<file path="src/rtl/leitor_tabuleiro_if.sv">
// Move-entry interface between the chessboard reader and the game datapath.
// The reader drives the row strobe and committed move; the board/datapath side drives enable and columns.
interface leitor_tabuleiro_if;
  logic       habilita;
  logic [7:0] sensores;
  logic [7:0] linhaVarredura;
  logic [2:0] jogadaLinha;
  logic [2:0] jogadaColuna;
  logic       jogou;
  logic       erroMultiplo;
  logic [2:0] db_estado;

  modport master (
    input  habilita, sensores,
    output linhaVarredura, jogadaLinha, jogadaColuna, jogou, erroMultiplo, db_estado
  );

  modport slave (
    output habilita, sensores,
    input  linhaVarredura, jogadaLinha, jogadaColuna, jogou, erroMultiplo, db_estado
  );
endinterface

</file>
<file path="src/rtl/leitor_tabuleiro.sv">
// Scans an 8x8 reed-switch board, debounces whole frames and reports the pressed square.
// Define LEITOR_MULTIPLO_EN to detect multi-square frames (MULTIPLO state, erroMultiplo).
module leitor_tabuleiro #(
  parameter int SCAN_DIV  = 100,
  parameter int DEB_SCANS = 4
) (
  input logic                clock,
  input logic                reset,
  leitor_tabuleiro_if.master bus
);
  localparam int             CW       = $clog2(SCAN_DIV);
  localparam logic [CW-1:0]  CYC_LAST = CW'(SCAN_DIV - 1);
  localparam logic [3:0]     DEB      = 4'(DEB_SCANS);
  localparam logic [1:0]     T_NENHUM = 2'd0;
  localparam logic [1:0]     T_UNICO  = 2'd1;
`ifdef LEITOR_MULTIPLO_EN
  localparam logic [1:0]     T_MULTI  = 2'd2;
`endif

  typedef enum logic [2:0] {
    INATIVO = 3'd0, LIVRE = 3'd1, PRESSIONADO = 3'd2, MULTIPLO = 3'd3, ESPERA = 3'd4
  } estado_t;

  typedef struct packed {
    logic [1:0] tipo;
    logic [2:0] lin;
    logic [2:0] col;
  } quadro_t;

  logic [7:0]    sens_s1_q, sens_s2_q;
  estado_t       estado_q;
  logic [2:0]    row_q;
  logic [CW-1:0] cyc_q;
  logic [1:0]    cnt_q;
  logic [2:0]    first_l_q, first_c_q;
  quadro_t       prev_q;
  logic [3:0]    stab_q;
  logic [7:0]    linha_q;
  logic [2:0]    jl_q, jc_q;
  logic          jogou_q;
`ifdef LEITOR_MULTIPLO_EN
  logic          erro_q;
  logic [3:0]    pops;
  logic [4:0]    soma;
`endif

  logic [2:0] col_min;
  logic [1:0] cnt_d;
  logic [2:0] first_l_d, first_c_d;
  quadro_t    res;
  logic [3:0] stab_d;
  logic       amostra, fim_quadro, commit;

  always_ff @(posedge clock or negedge reset) begin
    if (!reset) begin
      sens_s1_q <= 8'h00;
      sens_s2_q <= 8'h00;
    end else begin
      sens_s1_q <= bus.sensores;
      sens_s2_q <= sens_s1_q;
    end
  end

  always_comb begin
    col_min = 3'd0;
    for (int i = 7; i >= 0; i--) begin
      if (sens_s2_q[i]) col_min = 3'(i);
    end
`ifdef LEITOR_MULTIPLO_EN
    pops = 4'd0;
    for (int i = 0; i < 8; i++) pops = pops + {3'b000, sens_s2_q[i]};
    soma  = {3'b000, cnt_q} + {1'b0, pops};
    cnt_d = (soma >= 5'd2) ? 2'd2 : soma[1:0];
`else
    cnt_d = {1'b0, cnt_q[0] | (|sens_s2_q)};
`endif
    if (cnt_q == 2'd0 && (|sens_s2_q)) begin
      first_l_d = row_q;
      first_c_d = col_min;
    end else begin
      first_l_d = first_l_q;
      first_c_d = first_c_q;
    end
    // Coordinates only distinguish UNICO frames; NENHUM/MULTIPLO compare by type alone.
    res.tipo = cnt_d;
    res.lin  = (cnt_d == T_UNICO) ? first_l_d : 3'd0;
    res.col  = (cnt_d == T_UNICO) ? first_c_d : 3'd0;

    amostra    = bus.habilita && (estado_q != INATIVO) && (cyc_q == CYC_LAST);
    fim_quadro = amostra && (row_q == 3'd7);
    if (res == prev_q) stab_d = (stab_q >= DEB) ? DEB : stab_q + 4'd1;
    else               stab_d = 4'd1;
    commit = fim_quadro && (stab_d == DEB);
  end

  always_ff @(posedge clock or negedge reset) begin
    if (!reset) begin
      estado_q  <= INATIVO;
      row_q     <= 3'd0;
      cyc_q     <= '0;
      cnt_q     <= 2'd0;
      first_l_q <= 3'd0;
      first_c_q <= 3'd0;
      prev_q    <= '0;
      stab_q    <= 4'd0;
      linha_q   <= 8'h00;
      jl_q      <= 3'd0;
      jc_q      <= 3'd0;
      jogou_q   <= 1'b0;
`ifdef LEITOR_MULTIPLO_EN
      erro_q    <= 1'b0;
`endif
    end else if (!bus.habilita) begin
      estado_q  <= INATIVO;
      row_q     <= 3'd0;
      cyc_q     <= '0;
      cnt_q     <= 2'd0;
      first_l_q <= 3'd0;
      first_c_q <= 3'd0;
      prev_q    <= '0;
      stab_q    <= 4'd0;
      linha_q   <= 8'h00;
      jl_q      <= 3'd0;
      jc_q      <= 3'd0;
      jogou_q   <= 1'b0;
`ifdef LEITOR_MULTIPLO_EN
      erro_q    <= 1'b0;
`endif
    end else if (estado_q == INATIVO) begin
      estado_q <= LIVRE;
    end else begin
      linha_q <= 8'd1 << row_q;
      if (cyc_q == CYC_LAST) begin
        cyc_q <= '0;
        row_q <= row_q + 3'd1;
      end else begin
        cyc_q <= cyc_q + 1'b1;
      end

      if (fim_quadro) begin
        cnt_q     <= 2'd0;
        first_l_q <= 3'd0;
        first_c_q <= 3'd0;
        prev_q    <= res;
        stab_q    <= stab_d;
      end else if (amostra) begin
        cnt_q     <= cnt_d;
        first_l_q <= first_l_d;
        first_c_q <= first_c_d;
      end

      if (commit) begin
        case (estado_q)
          LIVRE: begin
            if (res.tipo == T_UNICO) begin
              estado_q <= PRESSIONADO;
              jl_q     <= res.lin;
              jc_q     <= res.col;
              jogou_q  <= 1'b1;
            end
`ifdef LEITOR_MULTIPLO_EN
            else if (res.tipo == T_MULTI) begin
              estado_q <= MULTIPLO;
              erro_q   <= 1'b1;
            end
`endif
          end
          PRESSIONADO: begin
            if (res.tipo == T_NENHUM) begin
              estado_q <= LIVRE;
              jogou_q  <= 1'b0;
            end
`ifdef LEITOR_MULTIPLO_EN
            else if (res.tipo == T_MULTI) begin
              estado_q <= MULTIPLO;
              jogou_q  <= 1'b0;
              erro_q   <= 1'b1;
            end
`endif
            // A slide to another square without release is not a new move.
            else if (res.lin != jl_q || res.col != jc_q) begin
              estado_q <= ESPERA;
              jogou_q  <= 1'b0;
            end
          end
`ifdef LEITOR_MULTIPLO_EN
          MULTIPLO: begin
            if (res.tipo == T_NENHUM) begin
              estado_q <= LIVRE;
              erro_q   <= 1'b0;
            end
          end
`endif
          ESPERA: begin
            if (res.tipo == T_NENHUM) estado_q <= LIVRE;
          end
          default: ;
        endcase
      end
    end
  end

  assign bus.linhaVarredura = linha_q;
  assign bus.jogadaLinha    = jl_q;
  assign bus.jogadaColuna   = jc_q;
  assign bus.jogou          = jogou_q;
  assign bus.db_estado      = estado_q;
`ifdef LEITOR_MULTIPLO_EN
  assign bus.erroMultiplo   = erro_q;
`else
  assign bus.erroMultiplo   = 1'b0;
`endif
endmodule

</file>
<file path="src/flat_wrapper.sv">
// flat-port wrapper written by rule: the top's interface ports become plain ports
module leitor_tabuleiro_flat 
#(
  parameter int SCAN_DIV  = 100,
  parameter int DEB_SCANS = 4
)
  (clock, reset, bus_habilita, bus_sensores, bus_linhaVarredura, bus_jogadaLinha, bus_jogadaColuna, bus_jogou, bus_erroMultiplo, bus_db_estado);
  leitor_tabuleiro_if bus_i ();
  input logic clock;
  input logic reset;
  input wire logic [$bits(bus_i.habilita)-1:0] bus_habilita;
  input wire logic [$bits(bus_i.sensores)-1:0] bus_sensores;
  output wire logic [$bits(bus_i.linhaVarredura)-1:0] bus_linhaVarredura;
  output wire logic [$bits(bus_i.jogadaLinha)-1:0] bus_jogadaLinha;
  output wire logic [$bits(bus_i.jogadaColuna)-1:0] bus_jogadaColuna;
  output wire logic [$bits(bus_i.jogou)-1:0] bus_jogou;
  output wire logic [$bits(bus_i.erroMultiplo)-1:0] bus_erroMultiplo;
  output wire logic [$bits(bus_i.db_estado)-1:0] bus_db_estado;
  assign bus_i.habilita = bus_habilita;
  assign bus_i.sensores = bus_sensores;
  assign bus_linhaVarredura = bus_i.linhaVarredura;
  assign bus_jogadaLinha = bus_i.jogadaLinha;
  assign bus_jogadaColuna = bus_i.jogadaColuna;
  assign bus_jogou = bus_i.jogou;
  assign bus_erroMultiplo = bus_i.erroMultiplo;
  assign bus_db_estado = bus_i.db_estado;
  leitor_tabuleiro #(.SCAN_DIV(SCAN_DIV), .DEB_SCANS(DEB_SCANS)) u_core (.clock(clock), .reset(reset), .bus(bus_i));
endmodule
</file>
<file path="config.mk">
export PLATFORM = ihp-sg13g2
export DESIGN_NAME = leitor_tabuleiro_flat
export DESIGN_NICKNAME = d
export VERILOG_FILES = /design/src/rtl/leitor_tabuleiro_if.sv /design/src/rtl/leitor_tabuleiro.sv /design/src/flat_wrapper.sv
export SDC_FILE = /design/constraint.sdc
export NUM_CORES = 1
export LEC_CHECK = 0
export BUFFER_PORTS_ARGS = -buffer_cell sg13g2_buf_2
export CAP_MARGIN = 40
export CORE_MARGIN = 24
export CORE_UTILIZATION = 50
export DETAILED_ROUTE_END_ITERATION = 16
export GPL_TIMING_DRIVEN = 1
export PLACE_DENSITY = 0.67
export REMOVE_ABC_BUFFERS = 1
export SYNTH_ARGS = -nofsm -noshare
export SYNTH_HDL_FRONTEND = slang
export SYNTH_SLANG_ARGS = --single-unit
</file>
<file path="constraint.sdc">
create_clock -name clock -period 2.2 [get_ports clock]
set_input_delay 0.22 -clock clock [delete_from_list [all_inputs] [get_ports clock]]
set_output_delay 0.22 -clock clock [all_outputs]
set_load 0.005 [all_outputs]
</file>
==> results.cfg, run 1 <==
[die]
rows = 27
core_area_um2 = 10780
io_pins = 30
die_w_um = 154.0
n_tap_cell = 0
dieArea_um2 = 23710
initial_utilization_pct = 52.12
fp.dieH_um = 154.0

[placement]
port_buffers = 28
gp_congestion = 0.4962
detailed_place_hpwl_um = 7563

[global_route]
grt_pass1_wl_um = 16550
grt_max_degree = 17
antenna_found_initial = 0
grt-ovfl-total = 0
grt_pass1_vias = 2611
track_usage_pct = 6.139

[setup_path]
critPathMaxFanout = 7
rr_worst_depth = 9
crit_path_frequent_cell = a21oi_1
cp_slowest_stage_delay_ns = 0.30
endpoint_kind = register
crit_slowest_cell = nor4_2
path_cells = nor4_2 -> a21oi_1 -> a22oi_1 -> xor2_1 -> nand4_1 -> a21oi_2 -> buf_1 -> nand2b_1 -> a21oi_1
criticalPathCategory = reg2reg
cp.required_ns = 2.41
crit_arrival_ns = 2.05
startpoint_type = register

[yosys]
synth_area_per_cell_um2 = 17.02
synth_top_area_share_pct = 53.20
ys_top_cells_by_area = dfrbpq_1, nor2_1, a21oi_1, xnor2_1, o21ai_1
synth_common_cells = dfrbpq_1, nor2_1, a21oi_1, nand2_1, o21ai_1
netlist_area_um2 = 5617
syn-instance-count = 330
synthMostInstantiatedCell = dfrbpq_1
synth_top_cell_by_area = dfrbpq_1
yosys_warnings = 1
yosysSeqAreaShare_pct = 53.20
yosysUniqueCellTypes = 30
synth_flop_cell = dfrbpq_1
ys_seq_elements = 61

[pwr]
total_power_mw = 2.460
p_per_area_nw_per_um2 = 379.4
power.leakage_nw = 301.7
peakVddDrop_mv = 2.751

[clock_network]
cts_buffer_depth = 2
insertion_delay_ns = 0.34
cts_tree = built
h-tree-depth = 4
path_clk_slew_ns = 0.03
clockRootBuffer = buf_4
cts_made_buffers = 17
cts_sinks = 61
cts_resized = 0

[final_layout]
drive_gt1_share_pct = 13.53
synthToLayoutAreaGrowth_pct = 15.44
antenna_cells = 0
fin_nets = 409

[run_status]
failed_checks = max-fanout violations
status = finished with violations

[detailed_routing]
wirelength_um = 9902
ant_nets = 0
wire_per_inst_um = 24.82
vias = 2583
drc = 0
vias_per_cell = 6.474
drt_first_pass_iters = 4
drtIter0Drc = 203

[sta]
tightest_slew_ns = 0.3499
slew_headroom_pct = 86.04
holdWs_ns = 0.1048
setup_viol = 0
fin_setup_tns_ns = 0
timing.fmax_mhz = 544.0
drv_fanout = 1
rsz0062_at_grt = no
fin_crit_sh_pct = 83.56
period_needed_ns = 1.838
finalMaxSlewViolations = 0
finalHoldViolCount = 0
skew_ns = 0.009761

[worst_hold_path]
hold_path.class = in2async

[job]
max_cap_violations = 0
## stage by stage
stage | instance area, um2 | std cells | setup WS [ns] | utilization, %
final | 6485 | 399 | 0.3616 | 60.17
after global routing | 6485 | 399 | 0.1687 | 60.17
after CTS | 6485 | 399 | 0.3413 | 60.17
after detailed placement | 5946 | 371 | 0.3545 | 55.17
after global placement | 5946 | 371 | 0.4422 | 55.17
after floorplan | 5487 | 315 | 0.08115 | -
## worst paths after layout
kind	from	endpoint	slack, ns
setup / recovery	u_core.sens_s2_q[2]	u_core.bus.jogadaLinha[1]	0.36
hold / removal	reset	u_core.sens_s1_q[5]	0.10
setup reg to reg	u_core.sens_s2_q[2]	u_core.bus.jogadaLinha[1]	0.36
hold reg to reg	u_core.sens_s1_q[2]	u_core.sens_s2_q[2]	0.19
max in group asynchronous	reset	u_core.bus.linhaVarredura[4]	1.44
min in group clock	bus_habilita	u_core.bus.db_estado[1]	0.13
## state kept, by name, indices dropped and copies added, names as in the netlist, 7 cells and up
name,count
u_core.bus.linhaVarredura,8
u_core.cyc_q,7
u_core.prev_q,7
u_core.sens_s1_q,8
u_core.sens_s2_q,8
## worst max-delay path, delay by kind of cell, from the launching register on
kind,cells,cell delay (ns)
xor gates and xnor gates,1,0.19
AOI/OAI and AO/OA,4,0.58
and+or+nand+nor,3,0.55
buffers and inverters,1,0.16
DFF,1,0.23
## cell type report
class,instances,area [um2]
multi-input combinational,235,2393
clock buffer,17,391.9
fill,576,4293
timing repair buffer,64,589.7
sequential,61,2988
inverter,18,97.98
tie,1,7.258
clock inverter,3,16.33
## repair_timing
action	4_1_cts	5_1_grt
hold buffers	8	0
endpoints found under the hold margin	8	0
setup buffers	0	0
## per-layer routing
metal | vias up | GRT usage, % | routed length (um)
Metal1 | 1333 | - | -
Metal2 | 1198 | 15.14 | 5023
Metal3 | 52 | 9.938 | 4602
Metal4 | 0 | 0.05749 | 277
Metal5 | - | 0 | 0
## cells by family (layout without fill, tap and decap cells)
kind of cell    after synthesis  in the layout  synth area share (%)
mux                           7              7                 2.261
simple gates                142            142                 23.26
flops                        61             61                 53.20
xor+xnor                     20             20                 5.168
compound gates               66             66                 11.91
buf+inv                      33            102                 4.070
other cells                   1              1                0.1292
## layout by cell type, fill, tap and decap left out, types with 6 or more instances in the layout
cell type and instances:
nand3_1 18, nor3_1 8, nor4_1 8, nor2b_1 7
or2_1 7, and2_1 6, mux2_1 7, dlygate4sd3_1 8
buf_2 29, o21ai_1 21, nand2b_1 8, dfrbpq_1 61
a22oi_1 9, inv_1 21, buf_8 16, nand2_1 23
xnor2_1 14, a21o_1 6, nor2_1 37, buf_1 27
xor2_1 6, a21oi_1 24
## report_power, final
group / internal, mW / switching [mW]
clock network: 0.551 / 0.313
registers: 1.51 / 0.00982
logic: 0.0304 / 0.0460
total: 2.09 / 0.369
Note: power is estimated with default switching activity, not from simulation.
==> inputs of run 2 (changes only) <==
--- a/config.mk
+++ b/config.mk
@@ -5,6 +5,7 @@
 export SDC_FILE = /design/constraint.sdc
 export NUM_CORES = 1
 export LEC_CHECK = 0
+export ABC_AREA = 1
 export BUFFER_PORTS_ARGS = -buffer_cell sg13g2_buf_2
 export CAP_MARGIN = 40
 export CORE_MARGIN = 24
==> constraint.sdc (replaced) <==
create_clock -name clock -period 1.8 [get_ports clock]
set_input_delay 0.18 -clock clock [delete_from_list [all_inputs] [get_ports clock]]
set_output_delay 0.18 -clock clock [all_outputs]
set_load 0.005 [all_outputs]
==> results.cfg, run 2 <==
[final_layout]
layout_commonest_cell = nand2_1
antenna_cells = 0
fillers = 551
mostFrequentLayoutCells = nand2_1, dfrbpq_1, inv_1
fin_nets = 449
design_area_um2 = 6372
synthToLayoutAreaGrowth_pct = 18.37
drive_gt1_share_pct = 15.95

[die]
dieArea_um2 = 23030
core_area_um2 = 10190
die_w_um = 151.8
initial_utilization_pct = 52.83
n_tap_cell = 0
rows = 26
io_pins = 30
fp.dieH_um = 151.8

[yosys]
synth_area_per_cell_um2 = 15.08
yosysUniqueCellTypes = 26
yosysSeqAreaShare_pct = 55.51
ys_top_cells_by_area = dfrbpq_1, nand2_1, inv_1, nand3_1, o21ai_1
yosys_warnings = 1
synth_common_cells = nand2_1, dfrbpq_1, inv_1, nand3_1, nor2_1
synth_top_cell_by_area = dfrbpq_1
synth_flop_cell = dfrbpq_1
ys_seq_elements = 61
netlist_area_um2 = 5383
synth_top_area_share_pct = 55.51
syn-instance-count = 357
synthMostInstantiatedCell = nand2_1

[detailed_routing]
ant_nets = 0
drc = 0
vias = 2433
drtIter0Drc = 170
wire_per_inst_um = 21.23
drt_first_pass_iters = 4
vias_per_cell = 5.542
wirelength_um = 9318

[sta]
slew_headroom_pct = 84.62
timing.fmax_mhz = 612.5
worst_slack_ns = 0.1673
fin_crit_sh_pct = 90.71
finalMaxSlewViolations = 0
skew_ns = 0.003174
rsz0062_at_grt = no
period_needed_ns = 1.633
tightest_slew_ns = 0.3856
drv_fanout = 1
finalHoldViolCount = 0
fin_setup_tns_ns = 0
setup_viol = 0

[pwr]
p_per_area_nw_per_um2 = 536.0
peakVddDrop_mv = 7.568
total_power_mw = 3.415
power.leakage_nw = 270.8

[placement]
post-place-ws_ns = 0.1361
port_buffers = 28
gp_congestion = 0.4829
detailed_place_hpwl_um = 7186
place_area_um2 = 5753

[job]
max_cap_violations = 0

[clock_network]
clockRootBuffer = buf_4
cts_buffer_depth = 2
path_clk_slew_ns = 0.03
cts_sinks = 61
h-tree-depth = 4
insertion_delay_ns = 0.33
cts_made_buffers = 17
cts_tree = built

[global_route]
track_usage_pct = 5.744
grt-ovfl-total = 0
grt_pass1_wl_um = 15010
grt_pass1_vias = 2457
grt_max_degree = 17
antenna_found_initial = 0

[setup_path]
endpoint_kind = register
crit_arrival_ns = 1.84
criticalPathCategory = reg2reg
startpoint_type = register
critPathMaxFanout = 7
cp.required_ns = 2.01

[worst_hold_path]
hold_path.class = in2async

[run_status]
status = finished with violations
failed_checks = max-fanout violations
## run 2: repair_timing
item                       in CTS  in global routing
gates resized for setup         0                  1
setup buffers                   0                 10
setup endpoints to repair       0                 10
hold endpoints to repair        8                  0
hold buffers                    8                  0
## run 2: cell families after synthesis
kind of cell    after synthesis  synth area share, %
compound gates               38                6.640
buf+inv                      58                6.100
mux                           3                1.011
xor+xnor                      4                1.079
other cells                   1               0.1348
flops                        61                55.51
simple gates                192                29.52
## run 2: per-layer routing
layer / track usage (%) / routed length [um] / vias to the layer above / share of wire, %
Metal1: - / - / 1341 / -
Metal2: 14.64 / 5208 / 1060 / 56
Metal3: 8.978 / 3932 / 32 / 42
Metal4: 0 / 177 / 0 / 1.9
Metal5: 0 / 0 / - / 0
## run 2: worst paths after layout
check | endpoint | start | cells after the start | slack, ns
setup / recovery | u_core.bus.jogadaLinha[1] | u_core.sens_s2_q[7] | 14 | 0.17
hold / removal | u_core.bus.jogou | reset | 1 | 0.1
setup reg to reg | u_core.bus.jogadaLinha[1] | u_core.sens_s2_q[7] | 14 | 0.17
hold reg to reg | u_core.sens_s2_q[6] | u_core.sens_s1_q[6] | 0 | 0.19
max in group asynchronous | u_core.bus.linhaVarredura[7] | reset | 3 | 1.21
min in group clock | u_core.bus.db_estado[1] | bus_habilita | 5 | 0.18
## run 2: critical path, stage by stage (launching register included)
cell,delay (ns)
dfrbpq_1,0.20
nor2_2,0.07
nand2_2,0.07
nand2_2,0.07
buf_1,0.09
nand3b_1,0.13
nand3_1,0.10
xor2_1,0.12
nand2_1,0.09
nor2_2,0.08
nand3_1,0.15
nand2_2,0.11
nand2_2,0.12
nand2_1,0.07
nand2_1,0.06
## run 2: area by class of cell
class | count | area (um2) | area share, %
Multi-Input combinational cell | 237 | 2059 | 32.32
Tie cell | 1 | 7.258 | 0.1139
Clock buffer | 17 | 391.9 | 6.150
Sequential cell | 61 | 2988 | 46.90
Clock inverter | 3 | 16.33 | 0.2563
Inverter | 54 | 297.6 | 4.670
Timing Repair Buffer | 66 | 611.5 | 9.596
## run 2: where the power goes
group | switching (mW) | total [mW] | internal, mW
combinational | 0.231 | 0.372 | 0.141
clock | 0.365 | 1.04 | 0.673
sequential | 0.0495 | 2.01 | 1.96
total | 0.645 | 3.42 | 2.77
## run 2: stage by stage
stage                     util, %  hold slack [ns]  instances
after floorplan                 -           0.1836        353
after global placement      56.46           0.1852        401
after detailed placement    56.46           0.1845        401
after CTS                   61.75          0.09258        429
after global routing        62.54          0.08005        439
final                       62.54          0.09902        439
==> inputs of run 3 (changes only) <==
--- a/config.mk
+++ b/config.mk
@@ -8,6 +8,7 @@
 export ABC_AREA = 1
 export BUFFER_PORTS_ARGS = -buffer_cell sg13g2_buf_2
 export CAP_MARGIN = 40
+export CORE_ASPECT_RATIO = 0.8
 export CORE_MARGIN = 24
 export CORE_UTILIZATION = 50
 export DETAILED_ROUTE_END_ITERATION = 16
==> results.cfg, run 3 (same netlist as run 2, synthesis figures left out) <==
[run_status]
status = finished with violations
failed_checks = max-fanout violations

[detailed_routing]
drtIter0Drc = 112
wl_metal2_um = 4648
vias_per_cell = 5.641
drc = 0
wirelength_um = 9144
wl_metal4_um = 126
wire_per_inst_um = 21.17
ant_nets = 0
drt_first_pass_iters = 4
vias = 2437
wl_metal3_um = 4369

[clock_network]
clockRootBuffer = buf_4
cts_tree = built
h-tree-depth = 4
path_clk_slew_ns = 0.03
insertion_delay_ns = 0.33
cts_sinks = 61
cts_made_buffers = 17
cts_buffer_depth = 2

[pwr]
clkPwrFrac_pct = 30.5
net-switching-power_mw = 0.6568
p_per_area_nw_per_um2 = 542.1
total_power_mw = 3.426
p_int_mw = 2.769
peakVddDrop_mv = 5.213
swShare_pct = 19.17
power.leakage_nw = 268.4
combPwrFrac_pct = 10.9
seqPwrFrac_pct = 58.5

[die]
io_pins = 30
die_w_um = 164.0
initial_utilization_pct = 53.53
core_area_um2 = 10060
dieArea_um2 = 23090
n_tap_cell = 0
fp.dieH_um = 140.8
rows = 23

[sta]
holdWs_ns = 0.04445
drv_fanout = 1
finalHoldViolCount = 0
fin_crit_sh_pct = 92.11
fin_setup_tns_ns = 0
worst_slack_ns = 0.1421
finalMaxSlewViolations = 0
tightest_slew_ns = 0.3993
skew_ns = 0.003222
setup_viol = 0
timing.fmax_mhz = 603.2
period_needed_ns = 1.658
slew_headroom_pct = 84.08

[placement]
gp_congestion = 0.4739
post-place-ws_ns = 0.1003
detailed_place_hpwl_um = 7089
place_area_um2 = 5748
port_buffers = 28
dp_cells = 400

[global_route]
grt_pass1_wl_um = 14850
grt_pass1_vias = 2534
antenna_found_initial = 0
grt-ovfl-total = 0
grt_max_degree = 17
track_usage_pct = 5.746

[final_layout]
fillers = 530
fin_nets = 442
drive_gt1_share_pct = 16.67
antenna_cells = 0
stdcell_count = 432
regArea_um2 = 2988
design_area_um2 = 6320
finalCoreUtilization_pct = 62.84
mostFrequentLayoutCells = nand2_1, dfrbpq_1, inv_1
layout_commonest_cell = nand2_1
multi_input_comb_area_um2 = 2059
synthToLayoutAreaGrowth_pct = 17.39

[setup_path]
startpoint_type = register
crit_slowest_cell = dfrbpq_1
critPathMaxFanout = 7
cp_slowest_stage_delay_ns = 0.19
criticalPathCategory = reg2reg
crit_path_frequent_cell = nand2_2
path_cells = nor2_2 -> nand2_2 -> nand2_2 -> nand2_2 -> nand2_1 -> nand2_2 -> nand2_1 -> xor2_1 -> nand2_1 -> nor2b_2 -> nand3_1 -> nand2_2 -> buf_2 -> nand3_1 -> nand2_1
cp.required_ns = 2.01
endpoint_kind = register
crit_arrival_ns = 1.87

[job]
max_cap_violations = 0

[worst_hold_path]
hold_path.class = in2async
-- run 3: repair_timing --
action | CTS | global route
endpoints found under the setup margin | 0 | 10
endpoints found under the hold margin | 8 | 0
gates resized for setup | 0 | 2
setup buffers | 0 | 4
hold buffers | 8 | 0
-- run 3: critical path: cells and delay by family (launching register included) --
family	cells	cell delay, ns
AND/OR/NAND/NOR	13	1.07
buffers and inverters	1	0.12
XOR/XNOR	1	0.16
flip-flops	1	0.19
-- run 3: final timing paths --
path,startpoint,endpoint,slack [ns],depth (start not counted)
min reg2reg,u_core.sens_s1_q[5],u_core.sens_s2_q[5],0.19,0
max reg2reg,u_core.sens_s2_q[7],u_core.bus.jogadaLinha[0],0.14,15
min in group clock,bus_habilita,u_core.row_q[1],0.09,3
max in group asynchronous,reset,u_core.sens_s2_q[6],1.24,3
min,reset,u_core.stab_q[1],0.04,1
max,u_core.sens_s2_q[7],u_core.bus.jogadaLinha[0],0.14,15
-- run 3: area by class of cell --
cell class,instances,share of cell area [%]
Clock buffer,17,6.202
Clock inverter,3,0.2584
Inverter,54,4.709
Multi-Input combinational cell,237,32.59
Sequential cell,61,47.29
Tie cell,1,0.1148
Timing Repair Buffer,59,8.843
-- run 3: power by group through the flow --
stage | sequential, mW | clock, mW | combinational, mW
after global placement | 2.02 | 0 | 0.361
final | 2.01 | 1.05 | 0.374
after detailed placement | 2.02 | 0 | 0.365
after CTS | 2.01 | 1.07 | 0.376
after global routing | 2.02 | 1.13 | 0.425
after floorplan | 2.01 | 0 | 0.227
-- run 3: routing by layer --
layer	up-vias	track usage [%]	share of wire, %
Metal1	1321	-	-
Metal2	1085	13.26	51
Metal3	31	10.04	48
Metal4	0	0	1.4
Metal5	-	0	0
